===== config.mk =====
export PLATFORM = asap7
export DESIGN_NAME = clk_rate_classify
export DESIGN_NICKNAME = d
export VERILOG_FILES = /design/src/rtl/clk_mon_pkg.sv /design/src/rtl/clk_rate_classify.sv
export SDC_FILE = /design/constraint.sdc
export NUM_CORES = 1
export LEC_CHECK = 0
export BUFFER_PORTS_ARGS = -buffer_cell BUFx2_ASAP7_75t_R
export CAP_MARGIN = 20
export CORE_UTILIZATION = 52
export CORNER = BC
export DETAILED_ROUTE_END_ITERATION = 12
export HOLD_SLACK_MARGIN = 5.0
export PLACE_DENSITY = 0.79
export SYNTH_ARGS = -nofsm -noshare
export SYNTH_HDL_FRONTEND = slang
export SYNTH_SLANG_ARGS = --single-unit
export TNS_END_PERCENT = 10

===== constraint.sdc =====
# times in ps, capacitances in fF
create_clock -name clk100 -period 340 [get_ports clk100]
set_input_delay 68 -clock clk100 [delete_from_list [all_inputs] [get_ports clk100]]
set_output_delay 68 -clock clk100 [all_outputs]
set_load 1 [all_outputs]

===== src/rtl/clk_mon_pkg.sv =====
// Shared encodings and helpers for the clock-rate health checker.
// State/class enums, the "not yet measured" marker and the tolerance-window helpers.
package clk_mon_pkg;

    typedef enum logic [2:0] {
        ST_UNKNOWN = 3'd0,
        ST_LOCKING = 3'd1,
        ST_GOOD    = 3'd2,
        ST_BAD     = 3'd3,
        ST_DEAD    = 3'd4
    } state_t;

    typedef enum logic [1:0] {
        CLS_INVALID = 2'd0,
        CLS_ZERO    = 2'd1,
        CLS_INRANGE = 2'd2,
        CLS_OOR     = 2'd3
    } class_t;

    localparam logic [31:0] RATE_UNMEASURED = 32'hFFFF_FFFF;

    localparam int                CTR_W   = 4;
    localparam logic [CTR_W-1:0]  CTR_MAX = 4'd15;

    // Window edges are 33 bits wide so EXP+TOL cannot wrap; LO clamps at zero.
    function automatic logic [32:0] window_lo(input logic [31:0] exp_count,
                                              input logic [31:0] tol_count);
        return (exp_count < tol_count) ? 33'd0
                                       : ({1'b0, exp_count} - {1'b0, tol_count});
    endfunction

    function automatic logic [32:0] window_hi(input logic [31:0] exp_count,
                                              input logic [31:0] tol_count);
        return {1'b0, exp_count} + {1'b0, tol_count};
    endfunction

    function automatic logic [CTR_W-1:0] sat_inc(input logic [CTR_W-1:0] value);
        return (value == CTR_MAX) ? value : value + 1'b1;
    endfunction

endpackage


===== src/rtl/clk_rate_classify.sv =====
// Classifies one rate sample against the [lo, hi] window and registers the result.
// The registered valid flag marks the evaluation cycle for the checker FSM.
module clk_rate_classify
    import clk_mon_pkg::*;
(
    input  logic        clk100,
    input  logic        async_reset_clktest,
    input  logic        sample_en,
    input  logic [31:0] sample,
    input  logic [32:0] lo,
    input  logic [32:0] hi,
    output logic        valid,
    output logic [31:0] sample_q,
    output class_t      sample_class
);

    class_t cls;

    always_comb begin
        // NOTE: assign a default first so no path through the block can infer a latch.
        cls = CLS_OOR;
        if (sample == RATE_UNMEASURED) begin
            cls = CLS_INVALID;
        end else if (sample == '0) begin
            cls = CLS_ZERO;
        end else if (({1'b0, sample} >= lo) && ({1'b0, sample} <= hi)) begin
            cls = CLS_INRANGE;
        end
    end

    // NOTE: sequential state uses non-blocking assignments and the async reset sits in the sensitivity list.
    always_ff @(posedge clk100 or posedge async_reset_clktest) begin
        if (async_reset_clktest) begin
            valid        <= 1'b0;
            sample_q     <= '0;
            sample_class <= CLS_INVALID;
        end else begin
            valid <= sample_en;
            if (sample_en) begin
                sample_q     <= sample;
                sample_class <= cls;
            end
        end
    end

endmodule


==> reports/metrics.csv, run 1 <==
metric,value,unit
status,completed,
synth.distinct_cells,39,
fillCellCount,553,
grt_pass1_vias,4315,
slowest_delay,26,ps
vias,4291,
required,366,ps
drt_pass1_iterations,4,
yosysSeqAreaShare,26.9,%
pwr-share-seq,32.3,%
cap_violations,0,
switching_share,33.9,%
power.total,0.467,mW
r2r_start,sample_class[0]$_DFFE_PP0P_,
wl_per_cell,1.88,µm
initial_utilization,54.0,%
final-max-slew-violation-count,0,
relSlewSlack,75.3,%
die_width,11.7,µm
synth.most_common_cell,INVx1,
fin_nets,669,
row_count,35,
netlist_area,49.3,µm²
htree_num_levels,2,
cts_root_buf,BUFx2,
synthTopCellsByCount,"INVx1, NAND2x1, XNOR2x2, DFFASRHQNx1, OA21x2",
hp-class,reg2reg,
synth_top_area_share,26.9,%
reg2reg_depth,3,
cts_resized,0,
antenna_left,0,
tightestPinTransition,79.1,ps
clock_latency,38,ps
internal_power,0.309,mW
whs_endpoint,sample_class[1]$_DFFE_PP0P_,
die_h,11.7,µm
crit_chain,BUFx2 > XNOR2x2 > AND4x1 > AND5x2 > AND3x1 > AND4x1 > AND3x1 > OR3x1 > OA21x2,
ys_ff_latch,35,
crit_path_end_kind,flip-flop,
tns,0,ps
cp_top_family,simple AND/OR/NAND/NOR gates,
start_kind,input pin,
ir_worst_vdd,2.08,mV
ios,136,
gp_congestion,0.555,
combPwrFrac,43.9,%
cp_data_arrival_time,252,ps
path_buf_inv,1,
cts_buffers,5,
min_period,226,ps
critPathKind,in2reg,
finalSetupViolations,0,
grt_usage,10.7,%
portBuffers,135,
p_leak,34.9,nW
drc_errors,0,
switchingPower,0.158,mW
coreArea,91.3,µm²
clkSinkCount,35,
crit_slowest_cell,AND5x2,
crit_fanout,7,
grt_setup_unrepaired,false,
fin_crit_sh,66.5,%
finClkSkew,0,ps
fmax,4420,MHz
drive_gt1_share,48.3,%
vias_per_cell,6.72,
synth_area_leaders,"DFFASRHQNx1, XNOR2x2, INVx1",
synthFlopType,DFFASRHQNx1,
hold_viol_final,0,
dieArea,138,µm²
overflow,0,
min-delay-start,sample_class[1]$_DFFE_PP0P_,
p_clk_share,23.8,%
grt_max_degree,51,
grt_pass1_wl,1.92,mm
placed_area,62.1,µm²
synth_top_cell_by_area,DFFASRHQNx1,
drt_iter0_drc,61,
power.density,7420,nW/µm²
ys_async_sr_fraction,100,%
final_area,63.0,µm²
cts_tree,built,
cts.clk_slew.worst_paths,27,ps
clockBufferDepth,2,
antenna_cells,0,
routed_wl,1.20,mm
cts_setup_buffers,0,
rrSetupSlack,233,ps
finish.utilization,68.9,%
hold_depth,1,
r2r-end,sample_class[0]$_DFFE_PP0P_,
cts-hold-fix-buffers,0,
yosysWarnings,1,
syn_area_per_cell,0.123,µm²
area_delta_synth_final,27.6,%
syn_inst,400,
hpwl,1.01,mm
[state kept, by name (all words and copies together) (netlist names)]
name	count
sample_q	32
sample_class	2
valid	1
[power by group through the flow]
stage          sequential, mW  clock (mW)  combinational, mW
2_1_floorplan           0.154           0              0.135
3_3_place_gp            0.155           0              0.203
3_5_place_dp            0.155           0              0.205
4_1_cts                 0.151       0.113              0.206
5_1_grt                 0.152       0.118              0.215
6_report                0.151       0.111              0.205
[worst max-delay path by stage]
stage / start / end / slack (ps) / cells past startpoint
3_3_place_gp: sample[31] / sample_class[0]$_DFFE_PP0P_ / 77 / 9
3_5_place_dp: sample[30] / sample_class[0]$_DFFE_PP0P_ / 75 / 9
4_1_cts: sample[30] / sample_class[0]$_DFFE_PP0P_ / 116 / 9
6_report: sample[31] / sample_class[0]$_DFFE_PP0P_ / 114 / 9
2_1_floorplan: sample[30] / sample_class[0]$_DFFE_PP0P_ / 102 / 8
5_1_grt: sample[31] / sample_class[0]$_DFFE_PP0P_ / 113 / 9
[placed cells by master, fill, tap and decap left out, types with 2 or more instances in the layout]
cell type,synthesis,final
NOR2x1,6,6
XOR2x2,7,7
OA222x2,2,2
AO222x2,2,2
XNOR2x2,36,36
DFFASRHQNx1,35,35
NAND2x1,43,43
OR5x1,6,6
OAI21x1,3,3
INVx1,94,94
BUFx2,7,140
AND3x1,3,3
AOI221x1,2,2
INVx2,7,7
MAJx2,15,15
AO22x1,3,3
OR4x1,6,6
OA22x2,6,6
AND5x1,8,8
OAI22x1,7,7
AND2x2,3,3
XNOR2x1,2,2
OA211x2,10,10
AOI22x1,10,10
OR2x2,3,3
AO221x1,10,10
AO21x1,6,6
OA21x2,35,35
TIEHIx1,1,35
AND4x1,12,12
[cells by family (layout without fill, tap and decap cells)]
family	after synthesis	in the layout	synth area share (%)
adders and majority gates	15	15	3.99
xor gates and xnor gates	45	45	14.7
AOI/OAI and AO/OA	98	98	24.6
other	1	35	0.0887
buffers and inverters	111	246	10.8
and+or+nand+nor	95	95	18.9
DFF	35	35	26.9
[layout make-up]
cell class | instances | area, µm² | share of cell area [%]
Inverter | 101 | 4.52 | 7.18
Clock inverter | 1 | 0.0729 | 0.116
Tap cell | 70 | 2.04 | 3.24
Timing Repair Buffer | 137 | 10.1 | 16.0
Clock buffer | 7 | 0.773 | 1.23
Sequential cell | 35 | 13.3 | 21.1
Multi-Input combinational cell | 253 | 30.7 | 48.7
Tie cell | 35 | 1.53 | 2.43
[routing by layer]
metal	vias up	part of all wire (%)	wire, µm	track usage, %
M7	-	0	0	0
M3	277	46	548	21.3
M6	0	0	0	0
M4	84	11	137	3.71
M5	0	7.8	93	4.81
M2	2270	35	420	22.7
M1	1660	-	-	-
[through the flow]
stage	cells	setup slack [ps]	hold slack [ps]
global route	639	113	39.0
floorplan	434	102	36.2
detailed placement	631	74.7	38.1
global placement	631	77.5	37.5
finish	639	114	38.1
CTS	639	116	38.5
Power figures use the tool's default switching activity.
==> inputs of run 2 (changes only) <==
- clock period: 340 -> 220 ps (I/O delays scaled with it)
==> reports/metrics.csv, run 2 (synthesized netlist as in run 1, its figures left out) <==
metric,value,unit,change
grt_usage,11.4,%,+0.67 points
critPathKind,in2reg,,
area_delta_synth_final,37.3,%,
relSlewSlack,75.5,%,+0.20 points
clockBufferDepth,2,,unchanged
p_leak,38.5,nW,+10%
htree_num_levels,2,,unchanged
place_inst,685,,+8.6%
gp_congestion,0.557,,+0.22%
fmax,5000,MHz,
vias_per_cell,6.52,,-2.9%
drc_errors,0,,unchanged
antenna_cells,0,,unchanged
cts_buffers,5,,unchanged
crit_slowest_cell,AND4x1,,
cts_setup_buffers,0,,unchanged
ios,136,,unchanged
final_cell_mix,"BUFx2, INVx1, BUFx3, NAND2x1, XNOR2x2",,
cp_data_arrival_time,225,ps,-27 ps
hp-class,in2async,,
largest_reg_flops,32,,unchanged
row_count,35,,unchanged
grt_setup_unrepaired,false,,
cts_tree,built,,
antenna_left,0,,unchanged
dieArea,138,µm²,unchanged
grt_max_degree,26,,-49%
finish.utilization,74.2,%,+5.2 points
place_ws,-18.6,ps,-93.3 ps
finalSetupViolations,0,,unchanged
final-max-slew-violation-count,0,,unchanged
fillCellCount,533,,-3.6%
cap_violations,0,,unchanged
die_h,11.7,µm,unchanged
tightestPinTransition,78.4,ps,-0.653 ps
fin_crit_sh,90.9,%,
placed_area,67.0,µm²,+7.8%
mostFrequentLayoutCell,BUFx2,,
final_area,67.7,µm²,+7.6%
drive_gt1_share,52.8,%,+4.5 points
ir_worst_vdd,3.38,mV,+62%
cts_resized,0,,unchanged
clock_latency,38,ps,about the same
cts-hold-fix-buffers,0,,unchanged
initial_utilization,54.0,%,unchanged
fin_nets,723,,+8.1%
required,245,ps,-120 ps
reg_top3,"sample_q: 32 flops, sample_class: 2 flops, valid: 1 flops",,
wl_per_cell,1.83,µm,-2.7%
crit_chain,BUFx2 > XNOR2x2 > AND4x1 > AND5x2 > AND3x1 > AND4x1 > AND3x1 > OR3x1 > OA21x2,,
grt_pass1_vias,4610,,+6.8%
drt_iter0_drc,45,,-26%
start_kind,input pin,,
crit_path_end_kind,flip-flop,,
grt_pass1_wl,2.04,mm,+6.1%
crit_fanout,5,,-2
hold_viol_final,0,,unchanged
portBuffers,135,,unchanged
die_width,11.7,µm,unchanged
drt_pass1_iterations,3,,-1
clkSinkCount,35,,unchanged
routed_wl,1.27,mm,+5.5%
min_period,200,ps,
regMostFlops,sample_q,,
fin_cells,693,,+8.5%
hold_ws,16.9,ps,-21.2 ps
vias,4519,,+5.3%
hpwl,1.10,mm,+9.4%
power.density,11000,nW/µm²,+48%
overflow,0,,unchanged
setup_ws,20.0,ps,-93.7 ps
cts.clk_slew.worst_paths,26,ps,about the same
slowest_delay,27,ps,+2 ps
cts_root_buf,BUFx2,,
finClkSkew,0,ps,unchanged
status,completed,,
coreArea,91.3,µm²,unchanged
==> run 2: worst paths after layout <==
kind	from	end	slack, ps	depth (start not counted)
min in group clk100	sample_en	sample_q[2]$_DFFE_PP0P_	25	3
max reg2reg	sample_class[0]$_DFFE_PP0P_	sample_class[0]$_DFFE_PP0P_	113	3
max in group asynchronous	async_reset_clktest	sample_q[2]$_DFFE_PP0P_	145	3
min reg2reg	sample_class[1]$_DFFE_PP0P_	sample_class[1]$_DFFE_PP0P_	40	1
min	async_reset_clktest	sample_q[22]$_DFFE_PP0P_	17	2
max	sample[30]	sample_class[0]$_DFFE_PP0P_	20	9
==> run 2: stage by stage <==
step           power [mW]  TNS [ps]
2_1_floorplan       0.447         0
3_3_place_gp        0.582     -16.5
3_5_place_dp        0.587     -18.6
4_1_cts             0.744         0
5_1_grt             0.768         0
6_report            0.744         0
==> run 2: metal layers <==
layer  vias to the layer above  global-route usage, %  wire (µm)
M1                        1768                      -          -
M6                           0                      0          0
M2                        2369                   23.0        420
M3                         305                   24.0        611
M7                           -                      0          0
M5                           0                   4.33         87
M4                          77                   4.06        145
==> run 2: critical path, delay by kind of cell <==
| family | cells | cell delay, ps |
|---|---|---|
| AO/OA/AOI/OAI | 1 | 15 |
| XOR/XNOR | 1 | 22 |
| buffers and inverters | 1 | 15 |
| AND/OR/NAND/NOR | 6 | 128 |
==> run 2: where the power goes <==
part	internal, mW	switching [mW]
logic	0.191	0.158
clock network	0.0772	0.0846
registers	0.226	0.00749
total	0.494	0.250
==> run 2: area by class of cell <==
| cell class | count | area [µm²] | area share [%] |
|---|---|---|---|
| timing repair buffer | 191 | 14.9 | 22.0 |
| multi-input combinational | 253 | 30.7 | 45.3 |
| inverter | 101 | 4.52 | 6.67 |
| tap | 70 | 2.04 | 3.01 |
| sequential | 35 | 13.3 | 19.6 |
| clock buffer | 8 | 0.787 | 1.16 |
| tie | 35 | 1.53 | 2.26 |
==> inputs of run 3 (changes only) <==
==> constraint.sdc (replaced) <==
# times in ps, capacitances in fF
create_clock -name clk100 -period 220 [get_ports clk100]
set_input_delay 33 -clock clk100 [delete_from_list [all_inputs] [get_ports clk100]]
set_output_delay 33 -clock clk100 [all_outputs]
set_load 1 [all_outputs]
==> reports/metrics.csv, run 3 (synthesized netlist as in run 1, its figures left out) <==
metric,value,unit,change
vias_per_cell,6.66,,+2.2%
p_leak,36.8,nW,-4.6%
cts_buffers,5,,unchanged
grt_pass1_vias,4419,,-4.1%
min_period,190,ps,-9.97 ps
vias,4444,,-1.7%
ios,136,,unchanged
clockBufferDepth,2,,unchanged
mostFrequentLayoutCell,BUFx2,,
final-max-slew-violation-count,0,,unchanged
antenna_left,0,,unchanged
start_kind,input pin,,
final_cell_mix,"BUFx2, INVx1, NAND2x1, XNOR2x2",,
power.density,11300,nW/µm²,+2.6%
hold_viol_final,0,,unchanged
cp_data_arrival_time,216,ps,-9 ps
dr_wl_m4,150,µm,+3.4%
wl_m3,577,µm,-5.6%
grt_pass1_wl,1.96,mm,-3.9%
drt_iter0_drc,76,,+69%
wl_m2,410,µm,-2.4%
clock_latency,38,ps,about the same
reg_top3,"sample_q: 32 flops, sample_class: 2 flops, valid: 1 flops",,
critPathKind,in2reg,,
fin_crit_sh,86.4,%,-4.5 points
clkSinkCount,35,,unchanged
grt_usage,10.9,%,-0.47 points
largest_reg_flops,32,,unchanged
fin_cells,667,,-3.8%
grt_max_degree,29,,+12%
grt_setup_unrepaired,false,,
required,246,ps,about the same
status,completed,,
ir_worst_vdd,4.23,mV,+25%
htree_num_levels,2,,unchanged
routed_wl,1.22,mm,-3.8%
r2r_start,sample_class[0]$_DFFE_PP0P_,,
whs_endpoint,sample_q[1]$_DFFE_PP0P_,,
placed_area,64.5,µm²,-3.6%
relSlewSlack,74.5,%,-0.98 points
antenna_cells,0,,unchanged
wl_per_cell,1.82,µm,about the same
overflow,0,,unchanged
drt_pass1_iterations,4,,+1
area_delta_synth_final,32.7,%,
cap_violations,0,,unchanged
cts.clk_slew.worst_paths,25,ps,about the same
hp-class,in2reg,,
initial_utilization,54.0,%,unchanged
die_h,11.7,µm,unchanged
place_inst,658,,-3.9%
final_area,65.4,µm²,-3.4%
portBuffers,135,,unchanged
cts_setup_buffers,0,,unchanged
finish.utilization,71.7,%,-2.5 points
row_count,35,,unchanged
regMostFlops,sample_q,,
min-delay-start,sample_en,,
hold_depth,3,,
drive_gt1_share,50.8,%,-2.1 points
power.total,0.737,mW,-0.87%
coreArea,91.3,µm²,unchanged
fin_nets,697,,-3.6%
cts_root_buf,BUFx2,,
rrSetupSlack,113,ps,about the same
cts_tree,built,,
crit_path_end_kind,flip-flop,,
gp_congestion,0.557,,+0.13%
fillCellCount,516,,-3.2%
fmax,5260,MHz,+5.2%
hpwl,1.05,mm,-4.7%
finalSetupViolations,0,,unchanged
tns,0,ps,unchanged
die_width,11.7,µm,unchanged
drc_errors,0,,unchanged
finClkSkew,0,ps,unchanged
tightestPinTransition,81.5,ps,+3.13 ps
crit_fanout,5,,unchanged
r2r-end,sample_class[0]$_DFFE_PP0P_,,
reg2reg_depth,3,,unchanged
dieArea,138,µm²,unchanged
## run 3: changes by cell type in the layout (fill, tap and decap cells not counted)
cell / delta
BUFx3: -26
BUFx12: +1
BUFx6f: -1
BUFx8: -1
INVx3: +1
## run 3: metrics by stage
stage	hold slack (ps)	setup slack, ps
3_5_place_dp	38.5	-9.41
2_1_floorplan	23.0	17.0
3_3_place_gp	37.5	-5.45
4_1_cts	5.63	32.4
5_1_grt	13.2	29.1
6_report	13.7	30.0
## run 3: worst max path at each step
stage	from	endpoint	slack (ps)	cells after the start
2_1_floorplan	sample[30]	sample_class[0]$_DFFE_PP0P_	17	8
3_3_place_gp	sample[30]	sample_class[0]$_DFFE_PP0P_	-5	9
3_5_place_dp	sample[30]	sample_class[0]$_DFFE_PP0P_	-9	9
4_1_cts	sample[30]	sample_class[0]$_DFFE_PP0P_	32	9
5_1_grt	sample[30]	sample_class[0]$_DFFE_PP0P_	29	9
6_report	sample[30]	sample_class[0]$_DFFE_PP0P_	30	9
## run 3: worst max-delay path: stages
cell and delay, ps:
BUFx2 15, XNOR2x2 22, AND4x1 28, AND5x2 26, AND3x1 22, AND4x1 23
AND3x1 18, OR3x1 12, OA21x2 15
## run 3: cell type report
class                      instances  area (µm²)  area share [%]
timing repair buffer             165        12.6            19.2
clock buffer                       7       0.773            1.18
inverter                         101        4.52            6.91
tap                               70        2.04            3.12
clock inverter                     1      0.0729           0.111
tie                               35        1.53            2.34
sequential                        35        13.3            20.3
multi-input combinational        253        30.7            46.9
## run 3: what timing repair did
item,CTS,global route
resized for setup,0,0
hold buffers,0,1
endpoints found under the hold margin,0,1
## run 3: power by group
group | leakage (nW) | internal (mW) | total, mW | switching, mW
registers | 4.27 | 0.226 | 0.233 | 0.00761
clock network | 0.647 | 0.0843 | 0.171 | 0.0869
logic | 31.9 | 0.180 | 0.333 | 0.153
total | 36.8 | 0.490 | 0.737 | 0.248
## run 3: routing by layer
layer | up-vias | track usage (%) | part of all wire, %
M1 | 1714 | - | -
M2 | 2342 | 23.0 | 34
M3 | 310 | 22.3 | 47
M4 | 78 | 3.98 | 12
M5 | 0 | 4.11 | 6.5
M6 | 0 | 0 | 0
M7 | - | 0 | 0
